Note: the PDK is modified. The flow below ran on IHP SG13G2 with a modified .lib file, in which the cells' delays, pin capacitances and power were randomly rescaled. The results are therefore not those of the original IHP SG13G2. The other PDK files (.lef, .gds, wire RC) are unchanged.

File: config.mk
export PLATFORM = ihp-sg13g2
export DESIGN_NAME = dvs_event_queue_sched_flat
export DESIGN_NICKNAME = d
export VERILOG_FILES = /design/src/rtl/dvs_event_queue_sched_if.sv /design/src/rtl/dvs_event_queue_sched.sv /design/src/flat_wrapper.sv
export SDC_FILE = /design/constraint.sdc
export NUM_CORES = 1
export LEC_CHECK = 0
export BUFFER_PORTS_ARGS = -buffer_cell sg13g2_buf_1
export CAP_MARGIN = 15
export CELL_PAD_IN_SITES_DETAIL_PLACEMENT = 1
export CELL_PAD_IN_SITES_GLOBAL_PLACEMENT = 1
export CORE_UTILIZATION = 33
export CTS_CLUSTER_SIZE = 6
export DETAILED_ROUTE_END_ITERATION = 8
export GPL_ROUTABILITY_DRIVEN = 0
export LIB_FILES = /design/modified/sg13g2_stdcell_typ_1p20V_25C.lib
export MAX_ROUTING_LAYER = Metal4
export PLACE_DENSITY_LB_ADDON = 0.25
export RECOVER_POWER = 100
export SYNTH_ARGS = -nofsm -noshare
export SYNTH_HDL_FRONTEND = slang
export SYNTH_SLANG_ARGS = --single-unit
File: constraint.sdc
create_clock -name clk -period 1.55 [get_ports clk]
set_clock_uncertainty 0.05 [all_clocks]
set_input_delay 0.31 -clock clk [delete_from_list [all_inputs] [get_ports clk]]
set_output_delay 0.31 -clock clk [all_outputs]
set_load 0.02 [all_outputs]
File: src/rtl/dvs_event_queue_sched_if.sv
// ----------------------------------------------------------------------------
// dvs_event_queue_sched_if
//
// Bundles the scheduler's handshake and bus signals:
//   - producer side : src_valid, src_event (producer i at [i*EVENT_BITS +: EVENT_BITS]),
//                     src_ready (one-hot grant)
//   - queue side    : q_event_in, q_wr_en, q_rd_en, q_event_out, q_empty, q_full
//   - output side   : out_valid, out_event, out_ready
//
// Modports:
//   master : the scheduler (drives grants, queue strobes and the output register)
//   slave  : the environment (producers, queue and downstream consumer)
// ----------------------------------------------------------------------------
interface dvs_event_queue_sched_if #(
    parameter int unsigned NUM_SRC    = 2,
    parameter int unsigned EVENT_BITS = 12
);
    logic [NUM_SRC-1:0]            src_valid;
    logic [NUM_SRC*EVENT_BITS-1:0] src_event;
    logic [NUM_SRC-1:0]            src_ready;

    logic [EVENT_BITS-1:0]         q_event_in;
    logic                          q_wr_en;
    logic                          q_rd_en;
    logic [EVENT_BITS-1:0]         q_event_out;
    logic                          q_empty;
    logic                          q_full;

    logic                          out_valid;
    logic [EVENT_BITS-1:0]         out_event;
    logic                          out_ready;

    modport master (
        input  src_valid, src_event, q_event_out, q_empty, q_full, out_ready,
        output src_ready, q_event_in, q_wr_en, q_rd_en, out_valid, out_event
    );

    modport slave (
        output src_valid, src_event, q_event_out, q_empty, q_full, out_ready,
        input  src_ready, q_event_in, q_wr_en, q_rd_en, out_valid, out_event
    );
endinterface

File: src/rtl/dvs_event_queue_sched.sv
// ----------------------------------------------------------------------------
// dvs_event_queue_sched
//
// Scheduler in front of a single-port DVS event FIFO. Each cycle it performs at
// most one queue operation: a round-robin arbitrated write from one of NUM_SRC
// producers, or a read whose data is captured into a valid/ready output register.
// Writes may starve reads for at most STARVE_LIMIT consecutive cycles.
//
// Ports:
//   clk        : system clock
//   rst        : asynchronous, active-high reset
//   bus        : dvs_event_queue_sched_if.master (producer, queue and output signals)
//   drop_count : 16-bit saturating count of discarded events
//                (present only when DVS_QUEUE_DROP_CNT_EN is defined)
//
// Build option:
//   DVS_QUEUE_DROP_CNT_EN : when the queue is full, the round-robin winner is still
//                           granted and its event discarded and counted, instead of
//                           backpressuring the producers.
// ----------------------------------------------------------------------------
module dvs_event_queue_sched #(
    parameter int unsigned NUM_SRC      = 2,
    parameter int unsigned EVENT_BITS   = 12,
    parameter int unsigned STARVE_LIMIT = 4
) (
    input  logic                   clk,
    input  logic                   rst,
    dvs_event_queue_sched_if.master bus
`ifdef DVS_QUEUE_DROP_CNT_EN
    ,
    output logic [15:0]            drop_count
`endif
);
    localparam int unsigned PtrW = (NUM_SRC > 1) ? $clog2(NUM_SRC) : 1;

    logic [PtrW-1:0]       rr_ptr_q, rr_ptr_d;
    logic [3:0]            starve_cnt_q, starve_cnt_d;
    logic                  rd_inflight_q, rd_inflight_d;
    logic                  out_valid_q, out_valid_d;
    logic [EVENT_BITS-1:0] out_event_q, out_event_d;

    logic                  any_valid;
    logic                  read_elig;
    logic                  wr_req;
    logic                  do_read;
    logic                  do_write;
    logic                  do_drop;
    logic                  do_grant;

    logic [PtrW-1:0]       win_idx;
    logic [NUM_SRC-1:0]    win_oh;
    logic [EVENT_BITS-1:0] win_event;
    logic                  win_found;
    logic [PtrW-1:0]       next_ptr;

    // Round-robin search: first pass covers rr_ptr..NUM_SRC-1, second pass wraps
    // around to 0..rr_ptr-1.
    always_comb begin
        win_idx   = '0;
        win_oh    = '0;
        win_event = '0;
        win_found = 1'b0;
        for (int unsigned i = 0; i < NUM_SRC; i++) begin
            if (!win_found && (i >= 32'(rr_ptr_q)) && bus.src_valid[i]) begin
                win_found = 1'b1;
                win_idx   = PtrW'(i);
                win_oh[i] = 1'b1;
                win_event = bus.src_event[i*EVENT_BITS +: EVENT_BITS];
            end
        end
        for (int unsigned i = 0; i < NUM_SRC; i++) begin
            if (!win_found && (i < 32'(rr_ptr_q)) && bus.src_valid[i]) begin
                win_found = 1'b1;
                win_idx   = PtrW'(i);
                win_oh[i] = 1'b1;
                win_event = bus.src_event[i*EVENT_BITS +: EVENT_BITS];
            end
        end
    end

    assign next_ptr = (32'(win_idx) == NUM_SRC - 1) ? '0 : win_idx + 1'b1;

    assign any_valid = |bus.src_valid;
    // Only read into a free output slot: no read in flight and nothing held.
    assign read_elig = !bus.q_empty && !rd_inflight_q && !out_valid_q;
    assign wr_req    = any_valid && !bus.q_full;
    assign do_read   = read_elig && (!wr_req || (starve_cnt_q == 4'(STARVE_LIMIT)));
    assign do_write  = !do_read && wr_req;

`ifdef DVS_QUEUE_DROP_CNT_EN
    logic [15:0] drop_count_q, drop_count_d;

    assign do_drop = !do_read && bus.q_full && any_valid;

    always_comb begin
        drop_count_d = drop_count_q;
        if (do_drop && (drop_count_q != 16'hFFFF)) begin
            drop_count_d = drop_count_q + 16'd1;
        end
    end

    always_ff @(posedge clk or posedge rst) begin
        if (rst) begin
            drop_count_q <= '0;
        end else begin
            drop_count_q <= drop_count_d;
        end
    end

    assign drop_count = drop_count_q;
`else
    assign do_drop = 1'b0;
`endif

    assign do_grant = do_write || do_drop;

    // Strobes are forced low while reset is held.
    always_comb begin
        bus.src_ready  = (do_grant && !rst) ? win_oh : '0;
        bus.q_wr_en    = do_write && !rst;
        bus.q_rd_en    = do_read && !rst;
        bus.q_event_in = win_event;
        bus.out_valid  = out_valid_q;
        bus.out_event  = out_event_q;
    end

    always_comb begin
        rr_ptr_d      = rr_ptr_q;
        rd_inflight_d = do_read;
        out_valid_d   = out_valid_q;
        out_event_d   = out_event_q;
        starve_cnt_d  = starve_cnt_q;

        if (do_grant) begin
            rr_ptr_d = next_ptr;
        end

        // Queue data is valid the cycle after the read strobe.
        if (rd_inflight_q) begin
            out_valid_d = 1'b1;
            out_event_d = bus.q_event_out;
        end else if (out_valid_q && bus.out_ready) begin
            out_valid_d = 1'b0;
        end

        if (do_read || !read_elig) begin
            starve_cnt_d = '0;
        end else if (do_write && (starve_cnt_q < 4'(STARVE_LIMIT))) begin
            starve_cnt_d = starve_cnt_q + 4'd1;
        end
    end

    always_ff @(posedge clk or posedge rst) begin
        if (rst) begin
            rr_ptr_q      <= '0;
            starve_cnt_q  <= '0;
            rd_inflight_q <= 1'b0;
            out_valid_q   <= 1'b0;
            out_event_q   <= '0;
        end else begin
            rr_ptr_q      <= rr_ptr_d;
            starve_cnt_q  <= starve_cnt_d;
            rd_inflight_q <= rd_inflight_d;
            out_valid_q   <= out_valid_d;
            out_event_q   <= out_event_d;
        end
    end
endmodule

File: src/flat_wrapper.sv
// flat-port wrapper written by rule: the top's interface ports become plain ports
module dvs_event_queue_sched_flat 
#(
    parameter int unsigned NUM_SRC      = 2,
    parameter int unsigned EVENT_BITS   = 12,
    parameter int unsigned STARVE_LIMIT = 4
)
  (clk, rst, bus_src_valid, bus_src_event, bus_q_event_out, bus_q_empty, bus_q_full, bus_out_ready, bus_src_ready, bus_q_event_in, bus_q_wr_en, bus_q_rd_en, bus_out_valid, bus_out_event);
  dvs_event_queue_sched_if #(.NUM_SRC(NUM_SRC), .EVENT_BITS(EVENT_BITS)) bus_i ();
  input  logic clk;
  input  logic rst;
  input wire logic [$bits(bus_i.src_valid)-1:0] bus_src_valid;
  input wire logic [$bits(bus_i.src_event)-1:0] bus_src_event;
  input wire logic [$bits(bus_i.q_event_out)-1:0] bus_q_event_out;
  input wire logic [$bits(bus_i.q_empty)-1:0] bus_q_empty;
  input wire logic [$bits(bus_i.q_full)-1:0] bus_q_full;
  input wire logic [$bits(bus_i.out_ready)-1:0] bus_out_ready;
  output wire logic [$bits(bus_i.src_ready)-1:0] bus_src_ready;
  output wire logic [$bits(bus_i.q_event_in)-1:0] bus_q_event_in;
  output wire logic [$bits(bus_i.q_wr_en)-1:0] bus_q_wr_en;
  output wire logic [$bits(bus_i.q_rd_en)-1:0] bus_q_rd_en;
  output wire logic [$bits(bus_i.out_valid)-1:0] bus_out_valid;
  output wire logic [$bits(bus_i.out_event)-1:0] bus_out_event;
  assign bus_i.src_valid = bus_src_valid;
  assign bus_i.src_event = bus_src_event;
  assign bus_i.q_event_out = bus_q_event_out;
  assign bus_i.q_empty = bus_q_empty;
  assign bus_i.q_full = bus_q_full;
  assign bus_i.out_ready = bus_out_ready;
  assign bus_src_ready = bus_i.src_ready;
  assign bus_q_event_in = bus_i.q_event_in;
  assign bus_q_wr_en = bus_i.q_wr_en;
  assign bus_q_rd_en = bus_i.q_rd_en;
  assign bus_out_valid = bus_i.out_valid;
  assign bus_out_event = bus_i.out_event;
  dvs_event_queue_sched #(.NUM_SRC(NUM_SRC), .EVENT_BITS(EVENT_BITS), .STARVE_LIMIT(STARVE_LIMIT)) u_core (.clk(clk), .rst(rst), .bus(bus_i));
endmodule
File: ihp-sg13g2_excerpts/config.mk
# Excerpt of ihp-sg13g2/config.mk
# A value set with ?= is a default, which the design's own settings replace.
export DONT_USE_CELLS += \
sg13g2_lgcp_1 \
sg13g2_sighold \
sg13g2_slgcp_1 \
sg13g2_dfrbp_2
export CORE_MARGIN ?= 17.5
export PLACE_DENSITY ?= 0.65
export MIN_ROUTING_LAYER    ?= Metal2
export MAX_ROUTING_LAYER    ?= Metal5
File: ihp-sg13g2_excerpts/tech.lef
# Excerpt of ihp-sg13g2/lef/sg13g2_tech.lef
LAYER Metal1
  TYPE ROUTING ;
  DIRECTION HORIZONTAL ;
  PITCH 0.42 ;
  WIDTH 0.16 ;
END Metal1
LAYER Metal2
  TYPE ROUTING ;
  DIRECTION VERTICAL ;
  PITCH 0.48 ;
  WIDTH 0.20 ;
END Metal2
LAYER Metal3
  TYPE ROUTING ;
  DIRECTION HORIZONTAL ;
  PITCH 0.42 ;
  WIDTH 0.20 ;
END Metal3
LAYER Metal4
  TYPE ROUTING ;
  DIRECTION VERTICAL ;
  PITCH 0.48 ;
  WIDTH 0.20 ;
END Metal4
LAYER Metal5
  TYPE ROUTING ;
  DIRECTION HORIZONTAL ;
  PITCH 0.42 ;
  WIDTH 0.20 ;
END Metal5
# Excerpt of ihp-sg13g2/lef/sg13g2_stdcell.lef
SITE CoreSite
  CLASS CORE ;
  SIZE 0.48 BY 3.78 ;
END CoreSite
File: ihp-sg13g2_excerpts/setRC.tcl
# Excerpt of ihp-sg13g2/setRC.tcl
# kohm/um and pF/um, for estimates until the routed wires are extracted.
set_layer_rc -layer Metal2 -resistance 2.53519E-03 -capacitance 1.69121E-04
set_layer_rc -layer Metal3 -resistance 1.54329E-03 -capacitance 1.82832E-04
set_layer_rc -layer Metal4 -resistance 6.31424E-04 -capacitance 1.66454E-04
set_layer_rc -layer Metal5 -resistance 6.84051E-04 -capacitance 8.57431E-05
set_wire_rc -signal -resistance 2.07259E-03 -capacitance 1.73072E-04
set_wire_rc -clock -resistance 2.48603E-03 -capacitance 1.44812E-04
File: ihp-sg13g2_excerpts/modified/cells.lib
/* modified .lib (not the original values) */
/* Excerpt of the modified library that the flow read. It holds, for a selection of cell families,
   the type with the most instances after synthesis of the first run. Some cells of the worst setup
   path after synthesis of the first run are included. Some of that path's arcs have their delay
   table, with only the index points near the path's slews and loads. The other tables are samples,
   cut to their first index points. Everything else is left out. */
/* /design/modified/sg13g2_stdcell_typ_1p20V_25C.lib (modified) */
library (sg13g2_stdcell_typ_1p20V_25C) {
  delay_model : table_lookup;
  capacitive_load_unit (1,pf);
  leakage_power_unit : "1pW";
  time_unit : "1ns";
  voltage_unit : "1V";
  nom_voltage : 1.2;
  power_lut_template (POWER_7x7ds1) {
    variable_1 : input_transition_time;
    variable_2 : total_output_net_capacitance;
  }
  lu_table_template (TIMING_DELAY_7x7ds1) {
    variable_1 : input_net_transition;
    variable_2 : total_output_net_capacitance;
  }
  power_lut_template (passive_POWER_7x1ds1) {
    variable_1 : input_transition_time;
  }
  cell (sg13g2_a21oi_1) {
    area : 9.072;
    cell_leakage_power : 48.0803;
    pin (Y) {
      direction : "output";
      function : "!((A1*A2)+B1)";
      timing () {
        related_pin : "A1";
        timing_sense : negative_unate;
        timing_type : combinational;
        cell_rise (TIMING_DELAY_7x7ds1) {
          index_1 ("0.0186, 0.0966");
          index_2 ("0.001, 0.0234, 0.039");
          values ( \
            "0.059576, 0.226953, 0.341295", \
            "0.0922627, 0.268176, 0.383056" \
          );
        }
      }
    }
    pin (A1) {
      direction : "input";
      capacitance : 0.00256183;
      rise_capacitance : 0.00253803;
      fall_capacitance : 0.00258563;
    }
    pin (A2) {
      direction : "input";
      capacitance : 0.00259207;
      rise_capacitance : 0.00263145;
      fall_capacitance : 0.00255269;
    }
    pin (B1) {
      direction : "input";
      capacitance : 0.00244655;
      rise_capacitance : 0.00250648;
      fall_capacitance : 0.00238662;
    }
  }
  cell (sg13g2_and2_1) {
    area : 9.072;
    cell_leakage_power : 61.9245;
    pin (X) {
      direction : "output";
      function : "(A*B)";
      timing () {
        related_pin : "A";
        timing_sense : positive_unate;
        timing_type : combinational;
        cell_rise (TIMING_DELAY_7x7ds1) {
          index_1 ("0.0186, 0.0966, 0.174");
          index_2 ("0.001, 0.0234, 0.039");
          values ( \
            "0.108065, 0.220184, 0.29142", \
            "0.160534, 0.274239, 0.345351", \
            "0.194966, 0.310018, 0.381498" \
          );
        }
      }
    }
    pin (A) {
      direction : "input";
      capacitance : 0.00211032;
      rise_capacitance : 0.00211183;
      fall_capacitance : 0.00210881;
    }
    pin (B) {
      direction : "input";
      capacitance : 0.00210498;
      rise_capacitance : 0.00214928;
      fall_capacitance : 0.00206067;
    }
  }
  cell (sg13g2_buf_1) {
    area : 7.2576;
    cell_leakage_power : 51.849;
    pin (X) {
      direction : "output";
      function : "A";
      timing () {
        related_pin : "A";
        timing_sense : positive_unate;
        timing_type : combinational;
        cell_rise (TIMING_DELAY_7x7ds1) {
          index_1 ("0.0186, 0.0966");
          index_2 ("0.001, 0.0234, 0.039");
          values ( \
            "0.0760424, 0.176432, 0.243103", \
            "0.126951, 0.228319, 0.295099" \
          );
        }
      }
    }
    pin (A) {
      direction : "input";
      capacitance : 0.00258026;
      rise_capacitance : 0.00261371;
      fall_capacitance : 0.00254682;
    }
  }
  cell (sg13g2_dfrbpq_1) {
    area : 48.9888;
    cell_leakage_power : 209.312;
    pin (Q) {
      direction : "output";
      function : "IQ";
      timing () {
        related_pin : "CLK";
        timing_sense : non_unate;
        timing_type : rising_edge;
        cell_rise (TIMING_DELAY_7x7ds1) {
          index_1 ("0.0186, 0.0966");
          index_2 ("0.001, 0.0234");
          values ( \
            "0.246973, 0.350058", \
            "0.306335, 0.410329" \
          );
        }
      }
    }
    pin (CLK) {
      direction : "input";
      capacitance : 0.00318513;
      rise_capacitance : 0.00341475;
      fall_capacitance : 0.00291724;
      internal_power () {
        rise_power (passive_POWER_7x1ds1) {
          index_1 ("0.0186, 0.0966, 0.174");
          values ( \
            "0.0132562, 0.0127926, 0.0128243" \
          );
        }
      }
    }
    pin (D) {
      direction : "input";
      capacitance : 0.00163256;
      rise_capacitance : 0.00162096;
      fall_capacitance : 0.00164418;
    }
    pin (RESET_B) {
      direction : "input";
      capacitance : 0.00584966;
      rise_capacitance : 0.00586108;
      fall_capacitance : 0.00584014;
    }
    ff (IQ,IQN) {
      clear : "RESET_B'";
      clocked_on : "CLK";
      next_state : "D";
    }
  }
  cell (sg13g2_inv_1) {
    area : 5.4432;
    cell_leakage_power : 28.3514;
    pin (Y) {
      direction : "output";
      function : "!(A)";
      timing () {
        related_pin : "A";
        timing_sense : negative_unate;
        timing_type : combinational;
        cell_rise (TIMING_DELAY_7x7ds1) {
          index_1 ("0.0186, 0.0966");
          index_2 ("0.108, 0.18, 0.3");
          values ( \
            "0.430522, 0.699534, 1.14681", \
            "0.490655, 0.76079, 1.20718" \
          );
        }
      }
    }
    pin (A) {
      direction : "input";
      capacitance : 0.00326889;
      rise_capacitance : 0.00332789;
      fall_capacitance : 0.00320991;
    }
  }
  cell (sg13g2_mux2_1) {
    area : 18.144;
    cell_leakage_power : 189.681;
    pin (X) {
      direction : "output";
      function : "(!S*A0)+(S*A1)";
      timing () {
        related_pin : "A0";
        timing_sense : positive_unate;
        timing_type : combinational;
        cell_rise (TIMING_DELAY_7x7ds1) {
          index_1 ("0.0186, 0.0966");
          index_2 ("0.001, 0.0234, 0.039");
          values ( \
            "0.115088, 0.217964, 0.282628", \
            "0.166823, 0.270183, 0.334988" \
          );
        }
      }
      internal_power () {
        related_pin : "S";
        rise_power (POWER_7x7ds1) {
          index_1 ("0.0186, 0.0966");
          index_2 ("0.001, 0.0234, 0.039");
          values ( \
            "0.00726142, 0.0075659, 0.0075879", \
            "0.00718834, 0.00747738, 0.0075241" \
          );
        }
      }
    }
    pin (A0) {
      direction : "input";
      capacitance : 0.0025303;
      rise_capacitance : 0.00256894;
      fall_capacitance : 0.00249165;
    }
    pin (A1) {
      direction : "input";
      capacitance : 0.002625;
      rise_capacitance : 0.00266348;
      fall_capacitance : 0.00258651;
    }
    pin (S) {
      direction : "input";
      capacitance : 0.00459578;
      rise_capacitance : 0.0046379;
      fall_capacitance : 0.00455367;
    }
  }
  cell (sg13g2_nand3_1) {
    area : 9.072;
    cell_leakage_power : 32.2584;
    pin (Y) {
      direction : "output";
      function : "!(A*B*C)";
      timing () {
        related_pin : "B";
        timing_sense : negative_unate;
        timing_type : combinational;
        cell_fall (TIMING_DELAY_7x7ds1) {
          index_1 ("0.3294, 0.6408");
          index_2 ("0.001, 0.0234");
          values ( \
            "0.112369, 0.290015", \
            "0.142465, 0.371948" \
          );
        }
      }
    }
    pin (A) {
      direction : "input";
      capacitance : 0.00270698;
      rise_capacitance : 0.0027408;
      fall_capacitance : 0.00267317;
    }
    pin (B) {
      direction : "input";
      capacitance : 0.00282892;
      rise_capacitance : 0.00292802;
      fall_capacitance : 0.00272983;
    }
    pin (C) {
      direction : "input";
      capacitance : 0.00280042;
      rise_capacitance : 0.00291423;
      fall_capacitance : 0.0026866;
    }
  }
  cell (sg13g2_nor2_1) {
    area : 7.2576;
    cell_leakage_power : 63.0219;
    pin (Y) {
      direction : "output";
      function : "!(A+B)";
    }
    pin (A) {
      direction : "input";
      capacitance : 0.00349678;
      rise_capacitance : 0.00346401;
      fall_capacitance : 0.00352956;
    }
    pin (B) {
      direction : "input";
      capacitance : 0.00335692;
      rise_capacitance : 0.00344169;
      fall_capacitance : 0.00327214;
    }
  }
  cell (sg13g2_nor3_1) {
    area : 9.072;
    pin (Y) {
      direction : "output";
      function : "!(A+B+C)";
      timing () {
        related_pin : "C";
        timing_sense : negative_unate;
        timing_type : combinational;
        cell_rise (TIMING_DELAY_7x7ds1) {
          index_1 ("0.0966, 0.174, 0.3294");
          index_2 ("0.001, 0.0234");
          values ( \
            "0.0927165, 0.330971", \
            "0.111821, 0.366151", \
            "0.138539, 0.435535" \
          );
        }
      }
    }
    pin (A) {
      direction : "input";
      capacitance : 0.00346263;
      rise_capacitance : 0.00341565;
      fall_capacitance : 0.00350959;
    }
    pin (B) {
      direction : "input";
      capacitance : 0.0034756;
      rise_capacitance : 0.00346455;
      fall_capacitance : 0.00348666;
    }
    pin (C) {
      direction : "input";
      capacitance : 0.00333357;
      rise_capacitance : 0.00342261;
      fall_capacitance : 0.00324454;
    }
  }
  cell (sg13g2_o21ai_1) {
    area : 9.072;
    cell_leakage_power : 77.2504;
    pin (Y) {
      direction : "output";
      function : "!((A1+A2)*B1)";
      timing () {
        related_pin : "A1";
        timing_sense : negative_unate;
        timing_type : combinational;
        cell_rise (TIMING_DELAY_7x7ds1) {
          index_1 ("0.0186, 0.0966");
          index_2 ("0.001, 0.0234");
          values ( \
            "0.0675099, 0.225863", \
            "0.0963018, 0.258592" \
          );
        }
      }
      internal_power () {
        related_pin : "B1";
        rise_power (POWER_7x7ds1) {
          index_1 ("0.0186, 0.0966, 0.174");
          index_2 ("0.001, 0.0234");
          values ( \
            "0.00138091, 0.00179967", \
            "0.00125586, 0.00160722", \
            "0.00137676, 0.00148926" \
          );
        }
      }
    }
    pin (A1) {
      direction : "input";
      capacitance : 0.00370871;
      rise_capacitance : 0.0038106;
      fall_capacitance : 0.00360681;
    }
    pin (A2) {
      direction : "input";
      capacitance : 0.00367466;
      rise_capacitance : 0.00388029;
      fall_capacitance : 0.00346903;
    }
    pin (B1) {
      direction : "input";
      capacitance : 0.00353059;
      rise_capacitance : 0.00362958;
      fall_capacitance : 0.0034316;
    }
  }
  cell (sg13g2_or3_1) {
    area : 12.7008;
    cell_leakage_power : 48.7692;
    pin (X) {
      direction : "output";
      function : "(A+B+C)";
      timing () {
        related_pin : "A";
        timing_sense : positive_unate;
        timing_type : combinational;
        cell_rise (TIMING_DELAY_7x7ds1) {
          index_1 ("0.0186, 0.0966, 0.174");
          index_2 ("0.001, 0.0234");
          values ( \
            "0.0561641, 0.115011", \
            "0.0917345, 0.150925", \
            "0.115918, 0.176058" \
          );
        }
      }
    }
    pin (A) {
      direction : "input";
      capacitance : 0.00277583;
      rise_capacitance : 0.00278715;
      fall_capacitance : 0.00276452;
    }
    pin (B) {
      direction : "input";
      capacitance : 0.00270456;
      rise_capacitance : 0.00274389;
      fall_capacitance : 0.00266524;
    }
    pin (C) {
      direction : "input";
      capacitance : 0.0025713;
      rise_capacitance : 0.00267435;
      fall_capacitance : 0.00246825;
    }
  }
  cell (sg13g2_xnor2_1) {
    area : 14.5152;
    cell_leakage_power : 99.3312;
    pin (Y) {
      direction : "output";
      function : "!(A^B)";
      timing () {
        related_pin : "A";
        timing_sense : non_unate;
        timing_type : combinational;
        cell_rise (TIMING_DELAY_7x7ds1) {
          index_1 ("0.0186, 0.0966, 0.174");
          index_2 ("0.001, 0.0234");
          values ( \
            "0.0641874, 0.21997", \
            "0.0966866, 0.257928", \
            "0.116876, 0.290713" \
          );
        }
      }
    }
    pin (A) {
      direction : "input";
      capacitance : 0.00713967;
      rise_capacitance : 0.00718182;
      fall_capacitance : 0.00709752;
    }
    pin (B) {
      direction : "input";
      capacitance : 0.00646215;
      rise_capacitance : 0.0064892;
      fall_capacitance : 0.0064351;
    }
  }
}
(results with the modified .lib)
### Use of the excerpt's cells after synthesis of the first run

Instances and area:

| library cell | count | area (sq um) |
|---|---|---|
| dfrbpq_1 | 19 | 930.8 |
| inv_1 | 18 | 98.0 |
| o21ai_1 | 15 | 136.1 |
| nand3_1 | 14 | 127.0 |
| mux2_1 | 12 | 217.7 |
| nor2_1 | 6 | 43.5 |
| nor3_1 | 4 | 36.3 |
| a21oi_1 | 3 | 27.2 |
| buf_1 | 2 | 14.5 |
| xnor2_1 | 1 | 14.5 |
| or3_1 | 1 | 12.7 |
| and2_1 | 1 | 9.1 |
| types not in the excerpt (12) | 18 | 217.7 |
| total | 114 | 1885.2 |

### Slew, load and delay along the worst setup path after synthesis of the first run

No wires, ideal clock.

| launch | value |
|---|---|
| path kind | input to output |
| arrival at the input port | 0.3100 ns |

Arcs:

| library cell | arc | edges | input transition (ns) | fanout | output load (pF) | arc delay (ns) |
|---|---|---|---|---|---|---|
| inv_1 | A to Y | fall to rise | 0.0000 | 20 | 0.1143 | 0.4396 |
| nand3_1 | B to Y | rise to fall | 0.6286 | 3 | 0.0098 | 0.2303 |
| nor3_1 | C to Y | fall to rise | 0.1706 | 1 | 0.0200 | 0.3261 |

| end of the path | value |
|---|---|
| arrival | 1.3060 ns |
| required time | 1.1900 ns |
| slack | -0.1160 ns |

(results with the modified .lib)
==> run_results.csv, run 1 <==
group,metric,value,unit
die,row_count,19,
finish,multi_input_comb_area,806,um2
yosys,synth_compound_area_share,11.5,%
sta,min_period,1.69,ns
worst_hold_path,min_path_type,"in -> reg",
yosys,ys_types,24,
drt,vias_per_cell,5.20,
finish,area_growth,41.9,%
worst_setup_path,crit_chain,"or3_1 -> nor4_2 -> nor3_1 -> buf_2",
sta,fin_crit_sh,109,%
worst_setup_path,path_max_fanout,5,
sta,hold_viol,0,
grt,grt_pass1_vias,1222,
sta,drv_fanout,0,
drt,wire_per_inst,25.6,um
sta,hold_ws,0.232,ns
finish,final.fill_count,414,
finish,drive_gt1_share,14.1,%
drt,first_iter_violations,39,
worst_setup_path,path_class,"reg -> out",
drt,firstDrtPassIters,4,
finish,diodes,0,
yosys,synth_most_common_cell,"dfrbpq_1",
sta,relSlewSlack,86.9,%
yosys,synth_flop_cell,"dfrbpq_1",
clocking,cts.sinks,19,
sta,maxSlewViolCount,0,
finish,layoutNonFillerInstCount,213,
yosys,yosys.area.top_type,"dfrbpq_1",
worst_setup_path,required,1.19,ns
die,io_pins,72,
yosys,synth.yosys.seq_area_share,49.4,%
placed_design,port_buffers,71,
grt,gr-total-overflow,0,
finish,nets,257,
sta,setup_viol,16,
worst_setup_path,end_kind,"output port",
drt,routed_wl,5.46,mm
finish,ff_latch_area,940,um2
yosys,syn_nets,157,
grt,grt_max_degree,9,
die,tap_cells,0,
placed_design,dpl.cell_count,198,
yosys,synth.area.top_cells,"dfrbpq_1, mux2_1, o21ai_1, nand3_1, inv_1",
sta,rsz0062_at_grt,"true",
outcome,violations,"negative setup slack",
clocking,clock_path_buffers,2,
yosys,netlist_area,1890,um2
clocking,clk_latency,0.31,ns
grt,grt_pass1_wl,8.52,mm
die,coreArea,5380,um2
clocking,cts_buffers,5,
clocking,htreeDepth,2,
worst_setup_path,arrival,1.33,ns
die,die_w,111,um
yosys,ys_top_cells_by_count,"dfrbpq_1, inv_1, o21ai_1",
drt,vias,1107,
yosys,synthMuxAreaShare,11.5,%
pwr,p_leak,79.8,nW
die,start_util,35.1,%
yosys,syn_inst,114,
yosys,ys_seq_elements,19,
yosys,syn_avg_cell_area,16.5,um2
grt,antenna_found_initial,0,
worst_setup_path,path_delay_family,"simple AND/OR/NAND/NOR gates",
worst_setup_path,slowest_stage,"dfrbpq_2",
clocking,root_buffer,"buf_4",
worst_setup_path,startpoint_type,"flop",
placed_design,dp_hpwl,4.59,mm
die,die-area,12200,um2
clocking,cts_tree,"done",
drt,route.detailed.drc,0,
yosys,synth_comb_area_leader,"simple AND/OR/NAND/NOR gates",
worst_setup_path,cpPeakStageDelay,0.33,ns
sta,max_slew.worst_pin.slew,0.329,ns
sta,setup_ws,-0.145,ns
yosys,synth_top_area_share,49.4,%
worst_setup_path,crit_buf_inv,1,
outcome,status,"complete, but fails checks",
run,cap_viol_max_count,0,
grt,track_usage,8.94,%
clocking,clk_pin_slew,0.07,ns
pwr,vdd_drop_max,5610,uV
sta,max_freq,590,MHz
pwr,power_density,565,nW/um2
die,dieHeight,111,um
yosys,synth-xor-area-share,0.770,%
yosys,synth-simple-area-share,18.5,%
yosys,synth_warnings,1,
drt,ant_nets,0,
==> path summary, 6_finish.rpt <==
kind / start / end / slack, ns / cells after the start
min reg2reg: u_core.bus.out_valid / u_core.bus.out_valid / 0.47 / 1
min in group asynchronous: rst / u_core.rr_ptr_q / 0.70 / 3
min: bus_q_event_out[0] / u_core.bus.out_event[0] / 0.23 / 2
max reg2reg: u_core.rd_inflight_q / u_core.bus.out_event[1] / 0.11 / 3
max in group asynchronous: rst / u_core.bus.out_event[3] / 0.59 / 3
max: u_core.bus.out_valid / bus_src_ready[1] / -0.14 / 4
==> cell usage in the layout, fill, tap and decap left out, drive strengths merged <==
master	Yosys	routed
inv	19	20
o21ai	15	15
a21o	2	2
or2	1	1
mux2	12	12
nand3b	2	2
nand2	2	2
a221oi	2	2
nand3	14	14
buf	4	102
nand2b	1	1
nor2b	3	3
and2	1	1
xnor2	1	1
or3	1	1
dfrbpq	19	19
nor2	6	6
nor3	4	4
a21oi	3	3
nor4	2	2
==> per-stage QoR <==
stage	TNS, ns	power [W]	util (%)	instance area (um2)	setup WS (ns)
2_1_floorplan	0	0.00118	-	1890	0.166
3_3_place_gp	-0.321	0.00129	46.3	2490	-0.0499
3_5_place_dp	-1.48	0.00130	46.3	2490	-0.149
4_1_cts	-2.31	0.00152	49.4	2660	-0.166
5_1_grt	-3.73	0.00158	49.7	2670	-0.257
6_report	-1.94	0.00151	49.7	2670	-0.145
==> flip-flops by register name (all words and copies together), names as in the netlist <==
signal	cells
u_core.bus.out_event	12
u_core.starve_cnt_q	4
u_core.bus.out_valid	1
u_core.rd_inflight_q	1
u_core.rr_ptr_q	1
==> power by group <==
group | total (W) | switching [W] | internal (W)
combinational | 0.000309 | 0.000193 | 0.000117
sequential | 0.000988 | 0.0000347 | 0.000954
clock | 0.000213 | 0.000119 | 0.0000940
total | 0.00151 | 0.000346 | 0.00116
==> cell type report <==
class,count,area share (%)
Sequential cell,19,35.1
Multi-Input combinational cell,72,30.1
Timing Repair Buffer,97,27.7
Inverter,19,4.07
Clock buffer,5,2.71
Clock inverter,1,0.204
==> cells by family (layout without fill, tap and decap cells) <==
logic type | Yosys count | in the layout
DFF | 19 | 19
and+or+nand+nor | 37 | 37
AOI/OAI and AO/OA | 22 | 22
xor gates and xnor gates | 1 | 1
muxes | 12 | 12
buffers and inverters | 23 | 122
==> layer usage <==
layer | routed length [um] | vias to the layer above | track usage [%]
Metal1 | - | 601 | -
Metal2 | 3110 | 504 | 17.1
Metal5 | 0 | - | -
Metal4 | 2 | 0 | 0
Metal3 | 2350 | 2 | 9.54
==> repair_timing <==
action	4_1_cts	5_1_grt
setup endpoints to repair	16	17
hold endpoints to repair	0	0
hold buffers	0	0
gates resized for setup	18	5
pin swaps	3	6
gates cloned	0	0
setup buffers	7	5
Note: power is estimated with default switching activity, not from simulation.
==> run 2, diff against run 1 <==
--- a/config.mk
+++ b/config.mk
@@ -9,7 +9,7 @@
 export CAP_MARGIN = 15
 export CELL_PAD_IN_SITES_DETAIL_PLACEMENT = 1
 export CELL_PAD_IN_SITES_GLOBAL_PLACEMENT = 1
-export CORE_UTILIZATION = 33
+export CORE_UTILIZATION = 35
 export CTS_CLUSTER_SIZE = 6
 export DETAILED_ROUTE_END_ITERATION = 8
 export GPL_ROUTABILITY_DRIVEN = 0
==> constraint.sdc (replaced) <==
create_clock -name clk -period 2.18 [get_ports clk]
set_clock_uncertainty 0.05 [all_clocks]
set_input_delay 0.436 -clock clk [delete_from_list [all_inputs] [get_ports clk]]
set_output_delay 0.436 -clock clk [all_outputs]
set_load 0.02 [all_outputs]
(results with the modified .lib)
==> run 2 against run 1 <==
Against the previous run: the flow now finishes without violations; total power is 30% lower; global-route usage decreased by 0.25 points; highest routed layer is now Metal3; worst setup slack improved by 0.35 ns; routed wire length down 5.9%; sequential power shrank 29%; die area down 3.9%; cell count fell by 8.0%; non-clock buffer count fell by 17; largest power group unchanged; critical endpoint is now bus_q_event_in[5]; critical path depth is 2 higher; cell area down 6.6%; count of clock-buffer cells in the layout stayed put; sequential share of layout area rose by 2.1 points.
==> run_results.csv, run 2 (synthesized netlist as in run 1, its figures left out) <==
group,metric,value,unit
outcome,status,"finished, final reports clean",
clocking,cts.sinks,19,
sta,maxSlewViolCount,0,
grt,grt_pass1_wl,8.19,mm
worst_hold_path,worstHoldEndpoint,"u_core.bus.out_event[2]",
pwr,vdd_drop_max,2680,uV
worst_setup_path,reg2reg_depth,2,
die,die-area,11700,um2
sta,fin_crit_sh,90.7,%
worst_setup_path,path_max_fanout,8,
drt,first_iter_violations,77,
clocking,htreeDepth,2,
die,die_w,108,um
pwr,p_int,0.000817,W
worst_hold_path,min_path_type,"in -> reg",
die,coreArea,5240,um2
placed_design,post_dp_cell_area,2420,um2
worst_hold_path,hp-start,"bus_q_event_out[2]",
worst_setup_path,path_class,"in -> out",
die,io_pins,72,
grt,track_usage,8.68,%
pwr,power_frac_seq,66.4,%
grt,grt_pass1_vias,1144,
finish,final_common_cell,"buf_1",
pwr,switching_share,22.8,%
worst_setup_path,arrival,1.49,ns
pwr,pwr-share-comb,19.3,%
worst_hold_path,worstHoldPathCells,2,
finish,drive_gt1_share,4.59,%
sta,hold_ws,0.367,ns
worst_setup_path,r2r-start,"u_core.rd_inflight_q",
drt,wire_per_inst,26.2,um
sta,relSlewSlack,86.1,%
worst_setup_path,r2r_slack,0.74,ns
sta,rsz0062_at_grt,"false",
drt,vias,1027,
grt,antenna_found_initial,0,
finish,final_cell_mix,"buf_1, inv_1, dfrbpq_1",
pwr,p_clk_share,14.3,%
worst_setup_path,r2r_end,"u_core.bus.out_event[1]",
pwr,power_density,424,nW/um2
sta,max_freq,505,MHz
run,cap_viol_max_count,0,
clocking,root_buffer,"buf_4",
worst_setup_path,startpoint_type,"primary input",
finish,area_growth,32.5,%
pwr,p_switching,0.000241,W
placed_design,port_buffers,71,
die,dieHeight,108,um
die,start_util,36.0,%
drt,ant_nets,0,
drt,firstDrtPassIters,4,
finish,nets,240,
clocking,cts_tree,"done",
pwr,p_leak,81.4,nW
clocking,clock_path_buffers,2,
sta,setup_viol,0,
worst_setup_path,required,1.69,ns
die,tap_cells,0,
drt,routed_wl,5.14,mm
clocking,cts_buffers,5,
drt,route.detailed.drc,0,
sta,drv_fanout,0,
finish,largest_register_ffs,12,
grt,gr-total-overflow,0,
sta,max_slew.worst_pin.slew,0.349,ns
clocking,clk_latency,0.31,ns
grt,grt_max_degree,9,
finish,final_cell_area,2500,um2
worst_setup_path,end_kind,"output port",
sta,min_period,1.98,ns
clocking,cts_hold_buf,0,
finish,final.fill_count,404,
placed_design,dp_hpwl,4.40,mm
drt,vias_per_cell,5.24,
die,row_count,19,
sta,hold_viol,0,
clocking,clk_pin_slew,0.07,ns
sta,tns,0,ns
finish,diodes,0,
==> run 2: how the worst max path moves through the flow <==
| stage | depth (start not counted) | endpoint | slack, ns | start |
|---|---|---|---|---|
| floorplan | 3 | bus_src_ready[0] | 0.26 | rst |
| global placement | 6 | bus_q_event_in[2] | 0.28 | bus_src_valid[0] |
| detailed placement | 6 | bus_q_event_in[2] | 0.20 | bus_src_valid[0] |
| CTS | 5 | bus_q_event_in[0] | 0.16 | u_core.rr_ptr_q |
| global route | 4 | bus_q_rd_en | 0.05 | u_core.starve_cnt_q[2] |
| finish | 6 | bus_q_event_in[5] | 0.20 | bus_src_valid[0] |
==> run 2: critical path, stage by stage <==
cell and delay (ns):
buf_1 0.22, inv_4 0.08, o21ai_1 0.12, buf_1 0.33, o21ai_1 0.11, buf_1 0.20
==> run 2: routing by layer <==
metal   global-route usage [%]  up-vias  share of wire [%]  wire length [um]
Metal5                       -        -                  0                 0
Metal4                       0        0                  0                 0
Metal3                    8.21        0                 40              2040
Metal2                    18.0      460                 60              3110
Metal1                       -      567                  -                 -
==> run 2: repair_timing <==
item | 4_1_cts | 5_1_grt
endpoints found under the setup margin | 0 | 1
endpoints found under the hold margin | 0 | 0
setup buffers | 0 | 0
gates resized for setup | 0 | 1
==> run 2: per-stage QoR <==
| step | util [%] | power [W] | setup slack (ns) | instances |
|---|---|---|---|---|
| detailed placement | 46.2 | 0.000922 | 0.195 | 190 |
| CTS | 47.6 | 0.00107 | 0.155 | 196 |
| global placement | 46.2 | 0.000913 | 0.279 | 190 |
| floorplan | - | 0.000836 | 0.262 | 114 |
| global route | 47.7 | 0.00111 | 0.0501 | 196 |
| finish | 47.7 | 0.00106 | 0.202 | 196 |
==> run 2: final cells by class <==
class	instances	area, um2	share of cell area, %
sequential	19	931	37.3
multi-input combinational	72	798	32.0
timing repair buffer	80	582	23.3
inverter	19	109	4.36
clock buffer	5	72.6	2.90
clock inverter	1	5.44	0.218
==> run 2: power by group through the flow <==
stage          registers (W)   logic, W  clock network, W
2_1_floorplan       0.000748  0.0000886                 0
3_3_place_gp        0.000710   0.000202                 0
3_5_place_dp        0.000714   0.000208                 0
4_1_cts             0.000704   0.000210          0.000157
5_1_grt             0.000709   0.000228          0.000170
6_report            0.000703   0.000204          0.000151
==> run 3, diff against run 2 <==
==> constraint.sdc (replaced) <==
create_clock -name clk -period 2.18 [get_ports clk]
set_clock_uncertainty 0.05 [all_clocks]
set_input_delay 0.218 -clock clk [delete_from_list [all_inputs] [get_ports clk]]
set_output_delay 0.218 -clock clk [all_outputs]
set_load 0.02 [all_outputs]
(results with the modified .lib)
==> run 3 against run 2 <==
Against the previous run: global-route usage did not move; register-to-register slack barely moved; worst hold slack got worse by 0.22 ns; sequential power barely moved; worst setup slack improved by 0.10 ns; die area did not move; cell count did not move; routed wire length rose by 0.23%; non-clock buffer count did not move.
==> run_results.csv, run 3 (synthesized netlist as in run 1, its figures left out) <==
group,metric,value,unit
grt,gr-total-overflow,0,
grt,grt_max_degree,9,
grt,grt_pass1_vias,1189,
die,die_w,108,um
sta,max_slew.worst_pin.slew,0.380,ns
die,coreArea,5240,um2
clocking,cts_hold_buf,0,
finish,final_common_cell,"buf_1",
sta,fin_crit_sh,86.1,%
drt,metal4_length,0,um
pwr,power_density,426,nW/um2
clocking,clock_path_buffers,2,
finish,largest_register_ffs,12,
sta,relSlewSlack,84.8,%
die,row_count,19,
die,dieHeight,108,um
drt,wl_metal2,3.02,mm
clocking,cts_buffers,5,
clocking,cts.sinks,19,
worst_setup_path,cpPeakStageDelay,0.43,ns
sta,hold_viol,0,
die,io_pins,72,
clocking,clk_pin_slew,0.06,ns
drt,dr_wl_metal3,2.14,mm
sta,rsz0062_at_grt,"false",
clocking,postCtsSetupBuffers,0,
sta,maxSlewViolCount,0,
clocking,clk_latency,0.30,ns
clocking,cts_resized,0,
drt,route.detailed.drc,0,
finish,final_cell_mix,"buf_1, inv_1, dfrbpq_1",
sta,min_period,1.88,ns
worst_setup_path,slowest_stage,"dfrbpq_1",
worst_setup_path,path_delay_family,"simple AND/OR/NAND/NOR gates",
drt,vias_per_cell,5.38,
drt,firstDrtPassIters,4,
pwr,p_leak,82.3,nW
die,die-area,11700,um2
worst_setup_path,path_class,"reg -> out",
worst_setup_path,required,1.91,ns
finish,diodes,0,
worst_setup_path,path_max_fanout,8,
worst_setup_path,crit_buf_inv,1,
finish,area_growth,31.9,%
finish,final.fill_count,389,
drt,ant_nets,0,
worst_setup_path,startpoint_type,"flop",
worst_setup_path,arrival,1.61,ns
grt,antenna_found_initial,0,
sta,max_freq,533,MHz
worst_setup_path,crit_chain,"or3_1 -> nor4_1 -> nor3_1 -> buf_1",
sta,drv_fanout,0,
placed_design,port_buffers,71,
drt,first_iter_violations,39,
drt,routed_wl,5.15,mm
grt,track_usage,8.68,%
die,start_util,36.0,%
drt,vias,1054,
worst_setup_path,end_kind,"output port",
placed_design,dp_hpwl,4.46,mm
sta,setup_viol,0,
outcome,status,"finished, final reports clean",
worst_hold_path,min_path_type,"in -> reg",
clocking,cts_tree,"done",
finish,multi_input_comb_area,787,um2
finish,nets,240,
finish,ff_latch_area,931,um2
clocking,root_buffer,"buf_4",
grt,grt_pass1_wl,8.24,mm
sta,tns,0,ns
die,tap_cells,0,
pwr,power.total,0.00106,W
drt,wire_per_inst,26.3,um
clocking,htreeDepth,2,
finish,drive_gt1_share,3.57,%
pwr,vdd_drop_max,2470,uV
run,cap_viol_max_count,0,
[run 3: path summary, 6_finish.rpt]
kind | end | startpoint | cells past startpoint | slack (ns)
max in group asynchronous | u_core.bus.out_event[6] | rst | 3 | 1.10
min | u_core.bus.out_event[7] | bus_q_event_out[7] | 2 | 0.15
min in group asynchronous | u_core.starve_cnt_q[3] | rst | 2 | 0.44
max | bus_src_ready[0] | u_core.rd_inflight_q | 4 | 0.30
min reg2reg | u_core.bus.out_event[5] | u_core.bus.out_event[5] | 1 | 0.47
max reg2reg | u_core.bus.out_event[2] | u_core.rd_inflight_q | 2 | 0.74
[run 3: report_power, final]
group / internal, W / total, W / switching, W
Clock: 0.0000668 / 0.000150 / 0.0000832
Sequential: 0.000675 / 0.000704 / 0.0000284
Combinational: 0.0000746 / 0.000205 / 0.000130
[run 3: cell type report]
type / instances / area share, %
clock buffers: 5 / 2.92
clock inverters: 1 / 0.219
inverters: 19 / 4.38
multi-input cells: 72 / 31.7
flip-flops and latches: 19 / 37.4
repair buffers: 80 / 23.4
[run 3: per-layer routing]
layer | GRT usage [%] | share of wire, % | up-vias
Metal3 | 8.75 | 41 | 0
Metal5 | - | 0 | -
Metal1 | - | - | 566
Metal4 | 0 | 0 | 0
Metal2 | 17.3 | 59 | 488
[run 3: metrics by stage]
stage | utilization (%) | worst slack [ns] | cells | hold slack, ns | instance area [um2]
finish | 47.4 | 0.303 | 196 | 0.150 | 2490
CTS | 47.6 | 0.307 | 196 | 0.141 | 2500
floorplan | - | 0.698 | 114 | 0.363 | 1890
detailed placement | 46.2 | 0.512 | 190 | 0.446 | 2420
global placement | 46.2 | 0.629 | 190 | 0.444 | 2420
global route | 47.4 | 0.174 | 196 | 0.135 | 2490
[run 3: worst reg2reg max path, stage by stage, from the launching register on]
cell and delay (ns):
dfrbpq_1 0.47, buf_1 0.40, mux2_1 0.34
